**config.mk**
```make
export PLATFORM = asap7
export DESIGN_NAME = obstacle_sequencer
export DESIGN_NICKNAME = d
export VERILOG_FILES = /design/src/rtl/obstacle_sequencer.sv
export SDC_FILE = /design/constraint.sdc
export NUM_CORES = 1
export LEC_CHECK = 0
export BUFFER_PORTS_ARGS = -buffer_cell BUFx2_ASAP7_75t_R
export CORE_AREA = 1 1 7.6 7.8
export CORNER = WC
export DETAILED_ROUTE_END_ITERATION = 10
export DIE_AREA = 0 0 8.6 8.8
export GPL_ROUTABILITY_DRIVEN = 1
export PLACE_DENSITY = 0.65
export SLEW_MARGIN = 25
export SYNTH_ARGS = -nofsm -noshare
export SYNTH_HDL_FRONTEND = slang
export SYNTH_SLANG_ARGS = --single-unit
export TNS_END_PERCENT = 100
```
**constraint.sdc**
```tcl
# times in ps, capacitances in fF
create_clock -name animateclk -period 475 [get_ports animateclk]
set_input_delay 71.25 -clock animateclk [delete_from_list [all_inputs] [get_ports animateclk]]
set_output_delay 71.25 -clock animateclk [all_outputs]
set_load 1 [all_outputs]
```
**src/rtl/obstacle_sequencer.sv**
```systemverilog
// obstacle_sequencer: issues the next obstacle type and hitbox width on each spawn request,
// enforces a minimum spawn gap and drives the bird wing-flap frame. Macro OBSTACLE_LFSR_EN
// selects LFSR-based random selection; without it a fixed type rotation is used.
module obstacle_sequencer #(
  parameter int unsigned NUM_TYPES  = 5,
  parameter int unsigned MIN_GAP    = 8,
  parameter int unsigned MAX_REPEAT = 2,
  parameter logic [15:0] LFSR_SEED  = 16'hACE1
) (
  input  logic       animateclk,
  input  logic       rst,
  input  logic [1:0] gamestate,
  input  logic       spawn_req,
  output logic       obs_valid,
  output logic [3:0] obstacle_sel,
  output logic [9:0] final_width,
  output logic       bird_frame,
  output logic       req_pending
);

  localparam logic [1:0] GS_RUNNING = 2'b01;
  localparam logic [1:0] GS_DEAD    = 2'b11;

  localparam logic [1:0] ST_IDLE   = 2'b00;
  localparam logic [1:0] ST_ARMED  = 2'b01;
  localparam logic [1:0] ST_GAP    = 2'b10;
  localparam logic [1:0] ST_FROZEN = 2'b11;

  localparam logic [7:0] GAP_LOAD = 8'(MIN_GAP);

  if ((NUM_TYPES < 1) || (NUM_TYPES > 5) || (MIN_GAP > 255) ||
      (MAX_REPEAT < 1) || (LFSR_SEED == 16'h0)) begin : g_bad_cfg
    $error("obstacle_sequencer: illegal parameter set");
  end

  // Type index order: 0 Cac1S, 1 Cac2S, 2 Cac1B, 3 Cac2B, 4 Bird
  function automatic logic [3:0] code_of(input logic [2:0] idx);
    case (idx)
      3'd0:    code_of = 4'b0100;
      3'd1:    code_of = 4'b0110;
      3'd2:    code_of = 4'b0101;
      3'd3:    code_of = 4'b0111;
      default: code_of = 4'b1000;
    endcase
  endfunction

  function automatic logic [9:0] width_of(input logic [2:0] idx);
    case (idx)
      3'd0:    width_of = 10'd34;
      3'd1:    width_of = 10'd68;
      3'd2:    width_of = 10'd50;
      3'd3:    width_of = 10'd100;
      default: width_of = 10'd92;
    endcase
  endfunction

  logic [1:0] state_q, state_d;
  logic [7:0] gap_cnt_q, gap_cnt_d;
  logic       req_pending_q, req_pending_d;
  logic       obs_valid_q, obs_valid_d;
  logic [3:0] sel_q, sel_d;
  logic [9:0] width_q, width_d;
  logic       bird_q, bird_d;
  logic [2:0] next_idx;
  logic       ticking;
  logic       issue;

  // Actions need both the registered mode and a live Running gamestate, so a
  // Dead/UnBegin input stops everything on the very edge it is first seen.
  assign ticking = (gamestate == GS_RUNNING) &&
                   ((state_q == ST_ARMED) || (state_q == ST_GAP));
  assign issue   = ticking && (state_q == ST_ARMED) && (spawn_req || req_pending_q);

`ifdef OBSTACLE_LFSR_EN
  localparam int unsigned   RW         = $clog2(MAX_REPEAT + 1);
  localparam logic [RW-1:0] REPEAT_LIM = RW'(MAX_REPEAT - 1);
  localparam logic [2:0]    CAND_RST   = 3'(32'(LFSR_SEED[7:0]) % NUM_TYPES);

  logic [15:0]   lfsr_q, lfsr_d;
  logic [2:0]    cand_q, cand_d;
  logic [2:0]    last_q, last_d;
  logic [RW-1:0] repeat_q, repeat_d;
  logic          force_next;

  always_comb begin
    force_next = (NUM_TYPES > 1) && (cand_q == last_q) && (repeat_q == REPEAT_LIM);
    next_idx   = force_next ? 3'((32'(cand_q) + 1) % NUM_TYPES) : cand_q;
  end

  always_comb begin
    lfsr_d   = lfsr_q;
    cand_d   = cand_q;
    last_d   = last_q;
    repeat_d = repeat_q;
    if (ticking) begin
      lfsr_d = {lfsr_q[14:0], lfsr_q[15] ^ lfsr_q[13] ^ lfsr_q[12] ^ lfsr_q[10]};
      cand_d = 3'(32'(lfsr_q[7:0]) % NUM_TYPES);
    end
    if (issue) begin
      last_d = next_idx;
      if (next_idx == last_q) begin
        if (repeat_q != '1) begin
          repeat_d = repeat_q + 1'b1;
        end
      end else begin
        repeat_d = '0;
      end
    end
  end

  // last index starts at Cac2B to agree with the reset-time obstacle_sel
  always_ff @(posedge animateclk or posedge rst) begin
    if (rst) begin
      lfsr_q   <= LFSR_SEED;
      cand_q   <= CAND_RST;
      last_q   <= 3'd3;
      repeat_q <= '0;
    end else begin
      lfsr_q   <= lfsr_d;
      cand_q   <= cand_d;
      last_q   <= last_d;
      repeat_q <= repeat_d;
    end
  end
`else
  // Rotation position 0..4 maps to Cac2B, Cac1B, Bird, Cac2S, Cac1S
  function automatic logic [2:0] rot_to_idx(input logic [2:0] pos);
    case (pos)
      3'd0:    rot_to_idx = 3'd3;
      3'd1:    rot_to_idx = 3'd2;
      3'd2:    rot_to_idx = 3'd4;
      3'd3:    rot_to_idx = 3'd1;
      default: rot_to_idx = 3'd0;
    endcase
  endfunction

  logic [2:0] rot_q, rot_d;
  logic [2:0] rot_next;

  always_comb begin
    rot_next = ((32'(rot_q) + 1) >= NUM_TYPES) ? '0 : rot_q + 3'd1;
    next_idx = rot_to_idx(rot_next);
    rot_d    = rot_q;
    if (issue) begin
      rot_d = rot_next;
    end
  end

  always_ff @(posedge animateclk or posedge rst) begin
    if (rst) begin
      rot_q <= '0;
    end else begin
      rot_q <= rot_d;
    end
  end
`endif

  always_comb begin
    state_d       = state_q;
    gap_cnt_d     = gap_cnt_q;
    req_pending_d = req_pending_q;
    obs_valid_d   = 1'b0;
    sel_d         = sel_q;
    width_d       = width_q;
    bird_d        = bird_q;
    if (ticking) begin
      bird_d = ~bird_q;
      if ((state_q == ST_GAP) && (gap_cnt_q != '0)) begin
        gap_cnt_d = gap_cnt_q - 8'd1;
      end
      if ((state_q == ST_GAP) && spawn_req) begin
        req_pending_d = 1'b1;
      end
    end
    if (issue) begin
      obs_valid_d   = 1'b1;
      sel_d         = code_of(next_idx);
      width_d       = width_of(next_idx);
      req_pending_d = 1'b0;
      gap_cnt_d     = GAP_LOAD;
    end
    // ARMED vs GAP follows the counter, so a resume lands in whichever one it held
    case (gamestate)
      GS_DEAD:    state_d = ST_FROZEN;
      GS_RUNNING: state_d = (gap_cnt_d == '0) ? ST_ARMED : ST_GAP;
      default:    state_d = ST_IDLE;
    endcase
  end

  always_ff @(posedge animateclk or posedge rst) begin
    if (rst) begin
      state_q       <= ST_IDLE;
      gap_cnt_q     <= '0;
      req_pending_q <= 1'b0;
      obs_valid_q   <= 1'b0;
      sel_q         <= 4'b0111;
      width_q       <= 10'd100;
      bird_q        <= 1'b1;
    end else begin
      state_q       <= state_d;
      gap_cnt_q     <= gap_cnt_d;
      req_pending_q <= req_pending_d;
      obs_valid_q   <= obs_valid_d;
      sel_q         <= sel_d;
      width_q       <= width_d;
      bird_q        <= bird_d;
    end
  end

  assign obs_valid    = obs_valid_q;
  assign obstacle_sel = sel_q;
  assign final_width  = width_q;
  assign bird_frame   = bird_q;
  assign req_pending  = req_pending_q;

  a_gap_has_count: assert property (@(posedge animateclk) disable iff (rst)
    (state_q == ST_GAP) |-> (gap_cnt_q != '0));
  a_armed_no_count: assert property (@(posedge animateclk) disable iff (rst)
    (state_q == ST_ARMED) |-> (gap_cnt_q == '0));
  a_issue_clears_pending: assert property (@(posedge animateclk) disable iff (rst)
    obs_valid_q |-> !req_pending_q);

endmodule

```
* Yosys cells after proc, flatten, opt, wreduce, memory -nomap -nowiden
Index checks and enable logic that the tools add are counted.
** Word-level totals
- Register bits :: 30
** Cells by class
- Add/subtract/negate cells :: 3
- Order comparisons :: 1
- Equality and inequality tests :: 10
- Muxes and demuxes :: 13
- Bitwise operators :: 1
- Reductions and logical operators :: 14
** Operators by type and width (count)
- 7-bit case mux with 4 select lines :: 1
- 8-bit 2-to-1 mux :: 3
- 4-bit case mux with 4 select lines :: 1
- 3-bit by 2-bit equality test with 1-bit output (second input constant) :: 4
- 3-bit case mux with 4 select lines :: 1
- 8-bit logical NOT :: 1
- 8-bit nonzero test :: 1
- 8-bit by 1-bit subtractor with 8-bit output (second input constant) :: 1
- 3-bit by 1-bit equality test with 1-bit output (second input constant) :: 2
- 3-bit logical NOT :: 2
- 1-bit logical AND :: 5
- 3-bit by 1-bit adder with 4-bit output (second input constant) :: 1
- 2-bit by 1-bit equality test with 1-bit output (second input constant) :: 2
- 2-bit equality test (second input constant) :: 2
- 4-bit by 3-bit greater-or-equal comparator with 1-bit output (second input constant) :: 1
- 1-bit 2-to-1 mux :: 4
- 2-bit case mux with 2 select lines :: 1
- 2-bit nonzero test :: 2
- 3-bit by 1-bit adder with 3-bit output (second input constant) :: 1
- 3-bit 2-to-1 mux :: 1
- 1-bit logical OR :: 2
- 2-bit 2-to-1 mux :: 1
- 2-bit AND reduction :: 1
- 1-bit NOT :: 1

* Longest topological paths before layout
- Word-level depth :: 9
- Depth in mapped cells :: 8
- Gate-level depth less buffers :: 7

* Worst setup path after synthesis
No wires, ideal clock.
- Kind :: register to register
- Start point :: register state_q[0]
- End point :: register state_q[0]
- Setup time :: 34.0 ps
- Arrival :: 403.9 ps
- Path slack :: 37.1 ps
- Stages on the path, launching flop included :: 8
- Path buffers :: 1
- Cells stage by stage :: DFFASRHQNx1 INVx2 OA211x2 BUFx3 AO221x1 AND5x1 AND4x1 OA21x2
** Between the ends
- Word-level cells in the longest chain between the ends :: 9
** RTL lines
- from (decl) :: line 57 : logic [1:0] state_q, state_d;
- from (signal assigned) :: line 200 : state_q <= state_d;
- 2-bit by 1-bit equality test with 1-bit output / 2-bit equality test (equally long branches) :: line 71, 72, 168
- 1-bit logical OR :: line 71 : ((state_q == ST_ARMED) || (state_q == ST_GAP));
- 1-bit logical AND :: line 70 : assign ticking = (gamestate == GS_RUNNING) &&
- 1-bit logical AND (2 in series) :: line 72 : assign issue = ticking && (state_q == ST_ARMED) && (spawn_req || req_pending_q);
- 8-bit 2-to-1 mux * :: line 175 : if (issue) begin
- 8-bit logical NOT * :: line 185 : GS_RUNNING: state_d = (gap_cnt_d == '0) ? ST_ARMED : ST_GAP;
- 2-bit 2-to-1 mux * :: line 185
- 2-bit case mux with 2 select lines * :: line 183 : case (gamestate)
- via state_d[0] :: line 57
The timed path passes the listed nets; every way through them passes the cells marked *.
A chain may end at the register's enable or synchronous reset.

* Final worst setup path
- Start point :: register gap_cnt_q[0]
- End point :: register state_q[0]
** Between the ends
- Word-level cells in the longest chain between the ends :: 8
** RTL lines
- from (decl) :: line 58 : logic [7:0] gap_cnt_q, gap_cnt_d;
- from (signal assigned) :: line 201 : gap_cnt_q <= gap_cnt_d;
- branches (longest 3 deep; another with 8-bit by 1-bit subtractor with 8-bit output)
- 8-bit 2-to-1 mux * :: line 166 : if (ticking) begin
- 8-bit 2-to-1 mux * :: line 175
- 8-bit logical NOT * :: line 185
- 2-bit 2-to-1 mux * :: line 185
- 2-bit case mux with 2 select lines * :: line 183
- via state_d[0] :: line 57
Mark *: on every way through the listed nets, which the timed path passes.

==> impl_metrics.py <==
metrics = {
    "status": {
        "outcome": "complete, no violations",
    },
    "global_route": {
        "grt_max_degree": 15,
        "gr-total-overflow": 0,
        "use_m2": 0.1242,
        "grt_pass1_vias": 1207,
        "top_usage_layer": "M2",
        "grt_util_m3": 0.1068,
        "grt_pass1_wl_um": 542,
        "track_usage": 0.05566,
        "grtUsagem4": 0.01609,
    },
    "sta": {
        "fin_ws_ps": 14.66,
        "min_period_ps": 460.3,
        "hold_ws_ps": 22.53,
        "hold_viol_final": 0,
        "tightest_slew_ps": 199.8,
        "rsz0062_at_grt": "false",
        "setup_tns_ps": 0,
        "max_freq_mhz": 2172,
        "fin_crit_sh": 0.9691,
        "setup_violations": 0,
        "clock_skew_ps": 7.557,
        "slew_viol_final": 0,
        "slew_headroom": 0.3757,
    },
    "clocking": {
        "path_clk_slew_ps": 65,
        "cts_buffer_depth": 2,
        "cts_hold_buf": 0,
        "numCtsBuffers": 3,
        "clock_sinks": 24,
        "cts_setup_buffers": 0,
        "clock_latency_ps": 75,
        "cts-root-buf": "BUFx2",
        "cts_max_level": 1,
        "cts_tree": "done",
        "cts_resized": 0,
    },
    "setup_path": {
        "cp_data_required_time_ps": 531,
        "cp-start-kind": "flip-flop",
        "reg2reg_from": "gap_cnt_q[0]",
        "regToRegEndpoint": "state_q[0]",
        "reg2reg_depth": 6,
        "r2r_slack_ps": 15,
        "crit_fanout": 4,
        "critical_path_class": "flip-flop to flip-flop",
        "cp.arrival_ps": 517,
        "critPathCaptureType": "flip-flop",
    },
    "cells_and_area": {
        "area_growth_pct": 20.31,
        "multi_input_comb_area_um2": 7.771,
        "mostFrequentLayoutCells": "BUFx2, DFFASRHQNx1, TIEHIx1, INVx1, AO21x1",
        "fillCellCount": 233,
        "antenna_cells": 0,
        "post-route-util": 0.5365,
        "final_nets": 183,
        "drive_gt1_frac": 0.2881,
        "regArea_um2": 9.098,
        "final_common_cell": "BUFx2",
    },
    "logic_synthesis": {
        "synthArstFlopShare": 1.000,
        "synth_seq_area_share": 0.4819,
        "yosysUniqueCellTypes": 34,
        "synth_largest_area_cell": "DFFASRHQNx1",
        "yosys_warnings": 1,
        "syn_inst": 133,
        "synth.avg_cell_area_um2": 0.1420,
        "synth_area_leaders": "DFFASRHQNx1, AO21x1, INVx1",
        "ys.flop_type": "DFFASRHQNx1",
        "synth_top_area_share": 0.4819,
        "ys_ff_latch": 24,
        "netlist_area_um2": 18.88,
    },
    "power_and_ir_drop": {
        "clkPwrFrac": 0.128,
        "vdd_drop_max_uv": 1471,
        "p_switching_uw": 58.44,
        "p_int_uw": 103.4,
        "p_per_area_mw_per_mm2": 7134,
        "totalPowerFinal_uw": 162.1,
        "p_leak_nw": 195.4,
        "pwr-share-seq": 0.458,
        "combPwrFrac": 0.414,
        "switching_share": 0.3606,
    },
    "drt": {
        "vias": 1330,
        "avgViaCountPerCell": 5.911,
        "drt_iter0_drc": 41,
        "wl_m4_um": 29,
        "detail-route-antenna-nets": 0,
        "routed_wl_um": 325,
        "dr.pass1.iters": 2,
        "route.detailed.drc": 0,
        "route.m3.wl_um": 152,
        "m2Wirelength_um": 129,
        "post_drt_wl_per_cell_um": 1.444,
    },
    "floorplan": {
        "fp.dieW_um": 8.600,
        "rows": 24,
        "dieArea_um2": 75.68,
        "core_um2": 42.34,
        "die_h_um": 8.800,
        "start_util": 0.4459,
        "boundaryPins": 22,
    },
    "place": {
        "pre_cts_ws_ps": 24.21,
        "hpwl_um": 251.7,
        "io_buffers": 17,
        "place_congestion": 0.5173,
    },
    "worst_hold_path": {
        "hold_class": "input port to flip-flop",
        "whs_endpoint": "state_q[0]",
        "hold_start": "gamestate[0]",
        "whs_path_depth": 2,
    },
    "flow_run": {
        "cap_violations": 0,
    },
}
## worst max path at each step
| stage | startpoint | end | slack [ps] | cells past startpoint |
|---|---|---|---|---|
| 3_5_place_dp | gap_cnt_q[0] | state_q[0] | 24 | 6 |
| 5_1_grt | gap_cnt_q[0] | state_q[0] | 2 | 6 |
| 2_1_floorplan | state_q[0] | state_q[0] | 37 | 7 |
| 6_report | gap_cnt_q[0] | state_q[0] | 15 | 6 |
| 4_1_cts | gap_cnt_q[0] | state_q[0] | 18 | 6 |
| 3_3_place_gp | gap_cnt_q[0] | state_q[0] | 31 | 6 |
## state kept, by name (all words and copies together) (netlist names)
name	flops
gap_cnt_q	8
final_width	5
state_q	2
obstacle_sel	3
req_pending	1
obs_valid	1
bird_frame	1
rot_q	3
## synth_stat cells, types with 2 or more instances
cell,n
AO21x1,11
OA21x2,3
INVx2,2
INVx1,21
AOI21x1,7
AND3x1,6
NAND3x1,2
BUFx2,9
AND4x1,4
XNOR2x2,2
NOR2x1,2
AO221x1,2
OR3x1,2
AO32x1,2
OA211x2,2
DFFASRHQNx1,24
OR4x1,3
INVx3,2
AND2x2,5
XOR2x2,2
NAND2x1,4
AND5x1,4
## per-stage QoR
stage / area, µm² / instances
6_report: 22.72 / 225
5_1_grt: 22.72 / 225
4_1_cts: 22.72 / 225
3_5_place_dp: 22.42 / 221
3_3_place_gp: 22.42 / 221
2_1_floorplan: 20.02 / 159
## power groups by stage
stage	Clock [mW]	Combinational, mW	Sequential (mW)
5_1_grt	0.0225	0.0710	0.0756
3_3_place_gp	0	0.0669	0.0754
6_report	0.0207	0.0671	0.0742
2_1_floorplan	0	0.0502	0.0760
4_1_cts	0.0211	0.0674	0.0743
3_5_place_dp	0	0.0671	0.0757
## routing by layer
layer  vias to the layer above  share of wire
M1                         504              -
M4                          12          0.089
M6                           0              0
M3                          71           0.47
M5                           0          0.040
M7                           -              0
M2                         743           0.40
## logic make-up (layout without fill, tap and decap cells)
kind of cell | after synthesis | count (layout) | synth area share
AOI/OAI and AO/OA | 29 | 29 | 0.1637
and+or+nand+nor | 39 | 39 | 0.2139
other | 2 | 28 | 0.004633
DFF | 24 | 24 | 0.4819
buffers and inverters | 35 | 53 | 0.1019
xor gates and xnor gates | 4 | 4 | 0.03398
## layout make-up
| cell class | instances | share of cell area |
|---|---|---|
| clock buffers | 3 | 0.009628 |
| inverters | 25 | 0.05199 |
| repair buffers | 24 | 0.07702 |
| tie cells | 28 | 0.05392 |
| flip-flops and latches | 24 | 0.4005 |
| multi-input cells | 72 | 0.3421 |
| well taps | 48 | 0.06162 |
| clock inverters | 1 | 0.003209 |
## critical path: stages (launching register included)
cell and delay [ps]:
DFFASRHQNx1 118, AND4x2 77, NAND3x1 37, NAND3x1 50, AND5x1 65, AND4x1 57, OA21x2 38
(Power assumes the default switching activity.)
